==> src/rtl/csub_pipe.sv <==
// Two-stage pipelined complex subtractor p = a - b with valid/ready on both sides.
// Optional clamping to the input range and a sat flag are enabled by defining CSUB_SAT_EN.
module csub_pipe #(
  parameter int W  = 8,
  parameter int AW = 9
) (
  input  logic                 clk,
  input  logic                 rst,
  input  logic                 in_valid,
  output logic                 in_ready,
  input  logic signed [W-1:0]  ar,
  input  logic signed [W-1:0]  ai,
  input  logic signed [W-1:0]  br,
  input  logic signed [W-1:0]  bi,
  output logic                 out_valid,
  input  logic                 out_ready,
  output logic signed [AW-1:0] pr,
`ifdef CSUB_SAT_EN
  output logic signed [AW-1:0] pi,
  output logic                 sat
`else
  output logic signed [AW-1:0] pi
`endif
);

  logic                 s1_v, s2_v;
  logic                 s1_ld, s2_ld;
  logic signed [W-1:0]  s1_ar, s1_ai, s1_br, s1_bi;
  logic signed [AW-1:0] dr, di;
  logic signed [AW-1:0] res_r, res_i;

  assign s2_ld     = !s2_v | out_ready;
  assign s1_ld     = !s1_v | s2_ld;
  assign in_ready  = s1_ld;
  assign out_valid = s2_v;

  // Size casts of signed operands sign-extend before the subtraction.
  assign dr = AW'(s1_ar) - AW'(s1_br);
  assign di = AW'(s1_ai) - AW'(s1_bi);

`ifdef CSUB_SAT_EN
  localparam int XW = AW - W + 1;
  logic ovf_r, ovf_i;

  // Overflow when the bits above the input sign position disagree with the result sign.
  always_comb begin
    ovf_r = dr[AW-1:W-1] != {XW{dr[AW-1]}};
    ovf_i = di[AW-1:W-1] != {XW{di[AW-1]}};
    res_r = dr;
    res_i = di;
    if (ovf_r) res_r = {{XW{dr[AW-1]}}, {(W-1){~dr[AW-1]}}};
    if (ovf_i) res_i = {{XW{di[AW-1]}}, {(W-1){~di[AW-1]}}};
  end
`else
  assign res_r = dr;
  assign res_i = di;
`endif

  always_ff @(posedge clk) begin
    if (rst) begin
      s1_v  <= 1'b0;
      s2_v  <= 1'b0;
      s1_ar <= '0;
      s1_ai <= '0;
      s1_br <= '0;
      s1_bi <= '0;
      pr    <= '0;
      pi    <= '0;
`ifdef CSUB_SAT_EN
      sat   <= 1'b0;
`endif
    end else begin
      if (s1_ld) begin
        s1_v  <= in_valid;
        s1_ar <= ar;
        s1_ai <= ai;
        s1_br <= br;
        s1_bi <= bi;
      end
      if (s2_ld) begin
        s2_v <= s1_v;
        pr   <= res_r;
        pi   <= res_i;
`ifdef CSUB_SAT_EN
        sat  <= ovf_r | ovf_i;
`endif
      end
    end
  end

endmodule

==> config.mk <==
export PLATFORM = asap7
export DESIGN_NAME = csub_pipe
export DESIGN_NICKNAME = d
export VERILOG_FILES = /design/src/rtl/csub_pipe.sv
export SDC_FILE = /design/constraint.sdc
export NUM_CORES = 1
export LEC_CHECK = 0
export BUFFER_PORTS_ARGS = -buffer_cell BUFx2_ASAP7_75t_R
export CAP_MARGIN = 25
export CORE_MARGIN = 1
export CORE_UTILIZATION = 55
export CORNER = WC
export DETAILED_ROUTE_END_ITERATION = 16
export PLACE_DENSITY = 0.8
export SYNTH_ARGS = -nofsm -noshare
export SYNTH_HDL_FRONTEND = slang
export SYNTH_SLANG_ARGS = --single-unit
==> constraint.sdc <==
# times in ps, capacitances in fF
create_clock -name clk -period 550 [get_ports clk]
set_clock_uncertainty 5 [all_clocks]
set_input_delay 82.5 -clock clk [delete_from_list [all_inputs] [get_ports clk]]
set_output_delay 82.5 -clock clk [all_outputs]
set_load 0.5 [all_outputs]
==> flow_summary_export.csv, run 1 <==
group,metric,value,unit
clocking,clk_pin_slew,74,ps
synthesis,ys_ff_latch,52,
die,initial_core_util,56.7,%
sta,layout_min_cycle_time,514,ps
synthesis,ys_warn_count,1,
placed_design,gp_congestion,0.570,
die,dieWidth,11.4,um
grt,grt_pass1_wl,1310,um
sta,slew-limit-headroom,33.1,%
grt,grt_pass1_vias,2977,
routing,first_pass_iters,4,
finish,multi_input_area,23.9,um^2
setup_path,worstSetupPathType,"flop to flop",
synthesis,yosys_most_used_dff,"DFFHQNx1",
finish,nets,421,
power,p_per_area,4060,nW/um^2
sta,fmax,1940,MHz
power,p_sw,56.9,uW
sta,setup_violations,0,
clocking,htreeDepth,2,
synthesis,synth_top_area_cell,"DFFHQNx1",
routing,drc,0,
power,pwr-share-comb,27.4,%
synthesis,syn-cell-area,48.6,um^2
sta,rsz0062_at_grt,"false",
sta,period_share,93.5,%
placed_design,pre_cts_slack,50.6,ps
die,dieArea,130,um^2
finish,final-instance-count-excl-fill,450,
die,rows,34,
clocking,cts_root_buf,"BUFx2",
sta,worst_pin_slew,214,ps
synthesis,ys_types,39,
clocking,cts_tree,"done",
die,fp.dieH,11.4,um
hold_path,hold_class,"input port to flop",
setup_path,cp.arrival,577,ps
setup_path,worstPathRequired,612,ps
synthesis,synthArstFlopShare,0,%
synthesis,ys_seq_area_share,31.2,%
clocking,cts_setup_buffers,0,
finish,layout-drive-gt1-share,40.6,%
placed_design,dpl.hpwl,592,um
synthesis,postSynthAreaPerCell,0.130,um^2
power,pwr-share-seq,51.9,%
synthesis,synth_area_leaders,"DFFHQNx1 31%, OA211x2 10%, BUFx6f 7.2%",
power,p_sw_share,28.8,%
die,top_level_ports,56,
clocking,clock_path_buffers,2,
clocking,cts_resized,0,
placed_design,port_buffers,55,
synthesis,syn_nets,415,
power,p_clk_share,20.8,%
power,p_int,140,uW
setup_path,startpoint_type,"flop",
grt,grt_max_degree,48,
sta,drv_slew,0,
clocking,numCtsBuffers,5,
synthesis,synth_top_area_share,31.2,%
finish,diodes,0,
power,cellLeakagePower,0.509,uW
grt,track_usage,7.39,%
finish,area.sequential,15.2,um^2
power,peakVddDrop,1.15,mV
die,fp.coreArea,85.8,um^2
finish,areaGrowthSynthToFinish,0.0595,%
setup_path,cp_max_fo,5,
grt,gr-total-overflow,0,
setup_path,end_kind,"flop",
routing,drt-total-wl,791,um
routing,vias,3213,
clocking,ctsHoldBuffers,0,
routing,viasPerCell,7.14,
synthesis,synthCells,375,
sta,setup_ws,35.6,ps
finish,fillers,453,
run,maxCapViolCount,0,
status,status,"complete, no violations",
routing,ant_nets,0,
sta,fin_tns_setup,0,ps
sta,hold_viol,0,
placed_design,place_inst,442,
routing,drtIter0Drc,101,
clocking,clkLatencyLatePin,87,ps
clocking,clock-sinks,52,
routing,wire_per_inst,1.76,um
==> logic make-up after synthesis <==
| logic type | Yosys count | synth area share (%) |
|---|---|---|
| simple gates | 98 | 19.3 |
| flops | 52 | 31.2 |
| fa+ha+maj | 6 | 2.22 |
| compound gates | 90 | 22.8 |
| buf+inv | 115 | 19.7 |
| xor+xnor | 14 | 4.68 |
==> power groups by stage <==
stage	combinational (uW)	sequential (uW)	clock [uW]
after global placement	53.6	106	0
after CTS	54.2	102	41.3
after global routing	57.0	103	44.0
final	54.1	102	41.0
after floorplan	53.3	105	0
after detailed placement	54.1	106	0
==> final cells by class <==
type                       count  area share, %
clock buffer                   7           1.23
timing repair buffer          63           9.47
sequential                    52           31.2
tap                           68           4.08
clock inverter                 1          0.150
inverter                      51           4.86
multi-input combinational    208           49.0
==> path summary, 6_finish.rpt <==
kind | start | end | slack, ps | cells after the start
max | s1_br[2]$_SDFFE_PP0P_ | pr[7]$_SDFFE_PP0P_ | 36 | 8
min | in_valid | s1_v$_SDFFE_PP0P_ | 15 | 2
max reg2reg | s1_br[2]$_SDFFE_PP0P_ | pr[7]$_SDFFE_PP0P_ | 36 | 8
min reg2reg | pi[3]$_SDFFE_PP0P_ | pi[3]$_SDFFE_PP0P_ | 103 | 2
==> routing by layer <==
layer | routed length, um | vias to the layer above | global-route usage (%)
M4 | 85 | 30 | 2.65
M3 | 349 | 212 | 13.5
M2 | 330 | 1707 | 17.6
M5 | 26 | 0 | 2.52
M7 | 0 | - | 0
M6 | 0 | 0 | 0
M1 | - | 1264 | -
==> per-stage QoR <==
| stage | total power (uW) | utilization (%) | hold WS (ps) | instance area [um^2] |
|---|---|---|---|---|
| final | 197 | 56.7 | 14.9 | 48.6 |
| after global routing | 204 | 56.7 | 5.30 | 48.6 |
| after CTS | 198 | 56.7 | 13.2 | 48.6 |
| after detailed placement | 160 | 55.9 | 103 | 48.0 |
| after global placement | 159 | 55.9 | 104 | 48.0 |
| after floorplan | 159 | - | 94.7 | 48.6 |
==> layout by cell type (no fill, tap or decap), drive strengths merged, types with 3 or more instances in the layout <==
cell	n
BUF	70
DFFHQN	52
INV	52
OA211	42
OR3	34
NAND2	24
AO21	12
AND3	8
AO221	8
XNOR2	8
AO22	8
AND5	6
XOR2	6
AOI21	5
OA21	5
OR2	5
NOR2	4
NAND3	4
OR4	4
FA	4
AND4	4
AND2	3
==> cells in the mapped netlist (5+ instances only) <==
cell	instances
BUFx3	5
OA21x2	5
NAND2x1	24
AOI21x1	5
DFFHQNx1	52
XNOR2x2	6
BUFx6f	24
AO21x1	12
BUFx2	31
INVx1	46
AND3x1	8
XOR2x2	6
AND5x1	6
OA211x2	42
OR3x1	34
AO221x1	6
==> sequential cells by signal (all words and copies together) (netlist names) <==
signal / flops
s1_bi: 8
s1_v: 1
pr: 9
s1_ai: 8
s1_ar: 8
s1_br: 8
out_valid: 1
pi: 9
==> worst max-delay path, cell delays in order, from the launching register on <==
cell	delay (ps)
DFFHQNx1	114
INVx1	48
AO221x1	65
AO21x1	36
AND5x1	59
OR3x1	32
FAx1	57
OR2x2	39
OA211x2	39
Note: power is estimated with default switching activity, not from simulation.
==> inputs of run 2 (changes only) <==
clock period = 580 ps   (was 550 ps; I/O delays follow)
==> run 2 against run 1 <==
Effect of this change:
- sequential power fell by 5%
- critical path depth did not move
- die area did not move
- power fell by 7.7%
- global-route usage rose by 0.13 points
- hold slack improved by 3.8 ps
- register-to-register slack improved by 32 ps
- setup slack improved by 32 ps
- non-clock buffer count fell by 3
- maximum frequency rose by 0.46%
- clock-buffer cell count fell by 2
==> flow_summary_export.csv, run 2 (same netlist as run 1, synthesis figures left out) <==
group,metric,value,unit
status,status,"complete, no violations",
sta,rsz0062_at_grt,"false",
power,p_clk_share,18.7,%
sta,slew-limit-headroom,34.1,%
grt,grt_pass1_vias,2851,
die,initial_core_util,56.7,%
clocking,clock_path_buffers,2,
die,rows,34,
power,pwr-share-seq,53.4,%
routing,m3_length,359,um
run,maxCapViolCount,0,
routing,drtIter0Drc,100,
die,fp.dieH,11.4,um
finish,layout-drive-gt1-share,39.9,%
finish,final_cell_mix,"65 x BUFx2, 52 x DFFHQNx1, 45 x INVx1, 42 x OA211x2, 34 x OR3x1",
clocking,cts_resized,0,
clocking,clkLatencyLatePin,88,ps
placed_design,gp_congestion,0.572,
routing,vias,3094,
clocking,cts_root_buf,"BUFx2",
grt,grt_max_degree,48,
routing,viasPerCell,6.94,
power,p_int,128,uW
power,power,182,uW
power,cellLeakagePower,0.503,uW
die,dieArea,130,um^2
clocking,cts_setup_buffers,0,
setup_path,cp_max_fo,5,
sta,worst_pin_slew,211,ps
clocking,clk_pin_slew,70,ps
routing,drc,0,
setup_path,worstSetupPathType,"flop to flop",
routing,wire_per_inst,1.80,um
die,dieWidth,11.4,um
finish,nets,418,
clocking,ctsHoldBuffers,0,
sta,hold_viol,0,
clocking,htreeDepth,2,
setup_path,cp_slowest_cell,"DFFHQNx1",
power,peakVddDrop,1.14,mV
hold_path,hold_class,"input port to flop",
setup_path,worstPathRequired,641,ps
grt,grt_pass1_wl,1320,um
sta,fin_tns_setup,0,ps
die,fp.coreArea,85.8,um^2
power,p_sw,53.4,uW
finish,mostFrequentLayoutCell,"BUFx2",
sta,setup_violations,0,
routing,drt-m2-wl,328,um
routing,first_pass_iters,4,
setup_path,startpoint_type,"flop",
routing,m4WireLength,95,um
routing,drt-total-wl,805,um
sta,fmax,1950,MHz
power,p_sw_share,29.3,%
power,pwr-share-comb,27.8,%
setup_path,max_stage_delay,112,ps
clocking,cts_tree,"done",
setup_path,cp.arrival,573,ps
finish,fillers,476,
finish,reg_top3,"pi (9), pr (9)",
clocking,clock-sinks,52,
routing,ant_nets,0,
sta,drv_slew,0,
sta,period_share,88.3,%
finish,diodes,0,
placed_design,dpl.hpwl,605,um
finish,areaGrowthSynthToFinish,-0.750,%
grt,track_usage,7.52,%
grt,gr-total-overflow,0,
setup_path,worstPathCellList,"INVx1 > AO221x1 > AO21x1 > AND5x1 > OR3x1 > FAx1 > OR2x2 > OA211x2",
power,p_per_area,3780,nW/um^2
sta,layout_min_cycle_time,512,ps
placed_design,port_buffers,55,
die,top_level_ports,56,
clocking,numCtsBuffers,5,
setup_path,end_kind,"flop",
run 2: cell types whose count changed in the layout (fill, tap and decap cells not counted), sizes merged:
cell / delta
BUF: -5
INV: +1
run 2: critical path, delay by kind of cell (launching register included):
kind | cells | cell delay [ps]
AOI/OAI and AO/OA | 3 | 138
adders and majority gates | 1 | 59
buffers and inverters | 1 | 47
DFF | 1 | 112
and+or+nand+nor | 3 | 130
run 2: final timing paths:
check / startpoint / end / slack [ps] / cells after the start
setup / recovery: s1_bi[2]$_SDFFE_PP0P_ / pi[7]$_SDFFE_PP0P_ / 68 / 8
hold / removal: in_valid / s1_v$_SDFFE_PP0P_ / 19 / 2
setup reg to reg: s1_bi[2]$_SDFFE_PP0P_ / pi[7]$_SDFFE_PP0P_ / 68 / 8
hold reg to reg: pi[3]$_SDFFE_PP0P_ / pi[3]$_SDFFE_PP0P_ / 103 / 2
run 2: area by class of cell:
class | instances | area, um^2 | area share [%]
Sequential cell | 52 | 15.2 | 31.4
Tap cell | 68 | 1.98 | 4.11
Multi-Input combinational cell | 208 | 23.9 | 49.4
Inverter | 51 | 2.36 | 4.90
Clock inverter | 2 | 0.146 | 0.302
Clock buffer | 5 | 0.365 | 0.756
Timing Repair Buffer | 60 | 4.37 | 9.07
run 2: layer usage:
layer,track usage (%),vias to the layer above,share of wire [%]
M1,-,1257,-
M2,18.4,1602,41
M3,13.8,211,45
M4,2.65,24,12
M5,1.99,0,2.6
M6,0,0,0
M7,0,-,0
run 2: power by group through the flow:
stage	clock, uW	combinational [uW]	sequential [uW]
global placement	0	50.3	100
floorplan	0	50.5	100
finish	34.2	50.7	97.4
global route	37.4	53.6	98.0
CTS	34.8	51.0	97.5
detailed placement	0	50.9	101
run 2: per-stage QoR:
stage	hold WS (ps)	utilization (%)	worst slack (ps)	instance area [um^2]	cells
2_1_floorplan	99.2	-	66.0	48.6	375
3_3_place_gp	105	55.7	83.3	47.7	439
3_5_place_dp	104	55.7	70.8	47.7	439
4_1_cts	16.1	56.3	68.7	48.2	446
5_1_grt	8.02	56.3	42.7	48.2	446
6_report	18.7	56.3	67.9	48.2	446
==> inputs of run 3 (changes only) <==
CAP_MARGIN = 20   (was 25)
CTS_BUF_LIST = BUFx4_ASAP7_75t_R BUFx8_ASAP7_75t_R   (was default)
==> run 3 against run 2 <==
Effect of this change:
- maximum frequency fell by 0.11%
- largest power group unchanged
- critical path type unchanged
- non-clock buffer count is the same
- first-iteration DRC count down 14%
- setup slack lost 0.57 ps
- critical endpoint unchanged
- hold slack improved by 9.4 ps
- sequential power hardly changed
==> flow_summary_export.csv, run 3 (same netlist as run 1, synthesis figures left out) <==
group,metric,value,unit
routing,first_pass_iters,3,
sta,layout_min_cycle_time,513,ps
setup_path,regToRegSetupSlack,67,ps
sta,rsz0062_at_grt,"false",
clocking,numCtsBuffers,5,
setup_path,r2r-start,"s1_bi[3]$_SDFFE_PP0P_",
die,rows,34,
clocking,cts_root_buf,"BUFx4",
sta,slew-limit-headroom,33.8,%
clocking,cts_setup_buffers,0,
clocking,ctsHoldBuffers,0,
setup_path,cp_slowest_cell,"DFFHQNx1",
setup_path,end_kind,"flop",
setup_path,timing.rr.end,"pi[7]$_SDFFE_PP0P_",
placed_design,port_buffers,55,
setup_path,startpoint_type,"flop",
clocking,clk_pin_slew,43,ps
grt,grt_pass1_vias,2855,
setup_path,worstPathCellList,"INVx2 > AO221x2 > AO21x1 > AND5x1 > OR3x1 > FAx1 > OR2x2 > OA211x2",
setup_path,worstSetupPathType,"flop to flop",
sta,setup_violations,0,
finish,mostFrequentLayoutCell,"BUFx2",
finish,diodes,0,
grt,grt_max_degree,48,
grt,gr-total-overflow,0,
finish,layout-drive-gt1-share,39.9,%
sta,fmax,1950,MHz
die,fp.coreArea,85.8,um^2
die,fp.dieH,11.4,um
clocking,clkLatencyLatePin,84,ps
grt,track_usage,7.52,%
routing,ant_nets,0,
hold_path,min_to,"s1_v$_SDFFE_PP0P_",
clocking,cts_resized,0,
finish,areaGrowthSynthToFinish,-0.451,%
finish,nets,418,
die,top_level_ports,56,
sta,hold_viol,0,
finish,reg_top3,"pi (9), pr (9)",
grt,grt_pass1_wl,1330,um
run,maxCapViolCount,0,
placed_design,gp_congestion,0.572,
finish,fillers,473,
die,initial_core_util,56.7,%
routing,drt-total-wl,806,um
hold_path,hold_class,"input port to flop",
power,cellLeakagePower,0.506,uW
clocking,cts_tree,"done",
sta,whs,28.1,ps
power,p_per_area,3880,nW/um^2
finish,final_cell_mix,"60 x BUFx2, 52 x DFFHQNx1, 45 x INVx1, 42 x OA211x2, 34 x OR3x1",
routing,drc,0,
placed_design,dpl.hpwl,605,um
setup_path,cp.arrival,594,ps
power,peakVddDrop,1.25,mV
hold_path,hp-start,"in_valid",
clocking,htreeDepth,2,
sta,fin_tns_setup,0,ps
sta,period_share,88.4,%
hold_path,hold_depth,2,
sta,drv_slew,0,
setup_path,cp_max_fo,6,
routing,drtIter0Drc,86,
die,dieArea,130,um^2
routing,wire_per_inst,1.81,um
routing,vias,3099,
clocking,clock_path_buffers,2,
routing,viasPerCell,6.95,
setup_path,worstPathRequired,661,ps
sta,worst_pin_slew,212,ps
clocking,clock-sinks,52,
die,dieWidth,11.4,um
status,status,"complete, no violations",
setup_path,max_stage_delay,118,ps
setup_path,worst_r2r_path_depth,8,
## run 3: cell count changes in the layout (fill, tap and decap cells not counted)
cell | previous run | this run
BUFx2 | 65 | 60
BUFx4 | 0 | 5
## run 3: cell type report
cell class	instances	area [um^2]	share of cell area, %
inverters	51	2.36	4.88
clock inverters	2	0.146	0.301
flip-flops and latches	52	15.2	31.3
repair buffers	60	4.37	9.04
well taps	68	1.98	4.10
multi-input cells	208	23.9	49.3
clock buffers	5	0.510	1.05
## run 3: worst max path at each step
stage                          to             startpoint  slack [ps]  depth (start not counted)
2_1_floorplan  pi[7]$_SDFFE_PP0P_  s1_bi[3]$_SDFFE_PP0P_          66                          9
6_report       pi[7]$_SDFFE_PP0P_  s1_bi[3]$_SDFFE_PP0P_          67                          8
5_1_grt        pi[7]$_SDFFE_PP0P_  s1_ai[2]$_SDFFE_PP0P_          50                          8
3_5_place_dp   pi[7]$_SDFFE_PP0P_  s1_bi[3]$_SDFFE_PP0P_          71                          8
3_3_place_gp   pi[7]$_SDFFE_PP0P_  s1_bi[3]$_SDFFE_PP0P_          83                          8
4_1_cts        pi[7]$_SDFFE_PP0P_  s1_bi[3]$_SDFFE_PP0P_          69                          8
## run 3: routing by layer
metal / GRT usage, % / vias to the layer above / wire [um]
M7: 0 / - / 0
M6: 0 / 0 / 0
M5: 2.08 / 0 / 22
M4: 2.55 / 24 / 85
M3: 13.6 / 157 / 356
M2: 18.7 / 1661 / 341
M1: - / 1257 / -
## run 3: report_power, final
| part | leakage, uW | internal [uW] | switching, uW |
|---|---|---|---|
| clock network | 0.0104 | 13.5 | 26.2 |
| logic | 0.346 | 28.7 | 21.6 |
| registers | 0.149 | 91.3 | 5.87 |
| total | 0.506 | 133 | 53.7 |
## run 3: metrics by stage
step / total power (uW) / worst slack, ps / cell area, um^2 / instances / utilization, %
after floorplan: 150 / 66.0 / 48.6 / 375 / -
after CTS: 188 / 69.3 / 48.4 / 446 / 56.4
after global placement: 151 / 83.3 / 47.7 / 439 / 55.7
after detailed placement: 152 / 70.8 / 47.7 / 439 / 55.7
after global routing: 194 / 49.9 / 48.4 / 446 / 56.4
final: 188 / 67.4 / 48.4 / 446 / 56.4
## run 3: critical path: cells and delay by family, from the launching register on
family	cells	cell delay [ps]
buffers and inverters	1	37
adders and majority gates	1	69
and+or+nand+nor	3	128
AOI/OAI and AO/OA	3	159
DFF	1	118
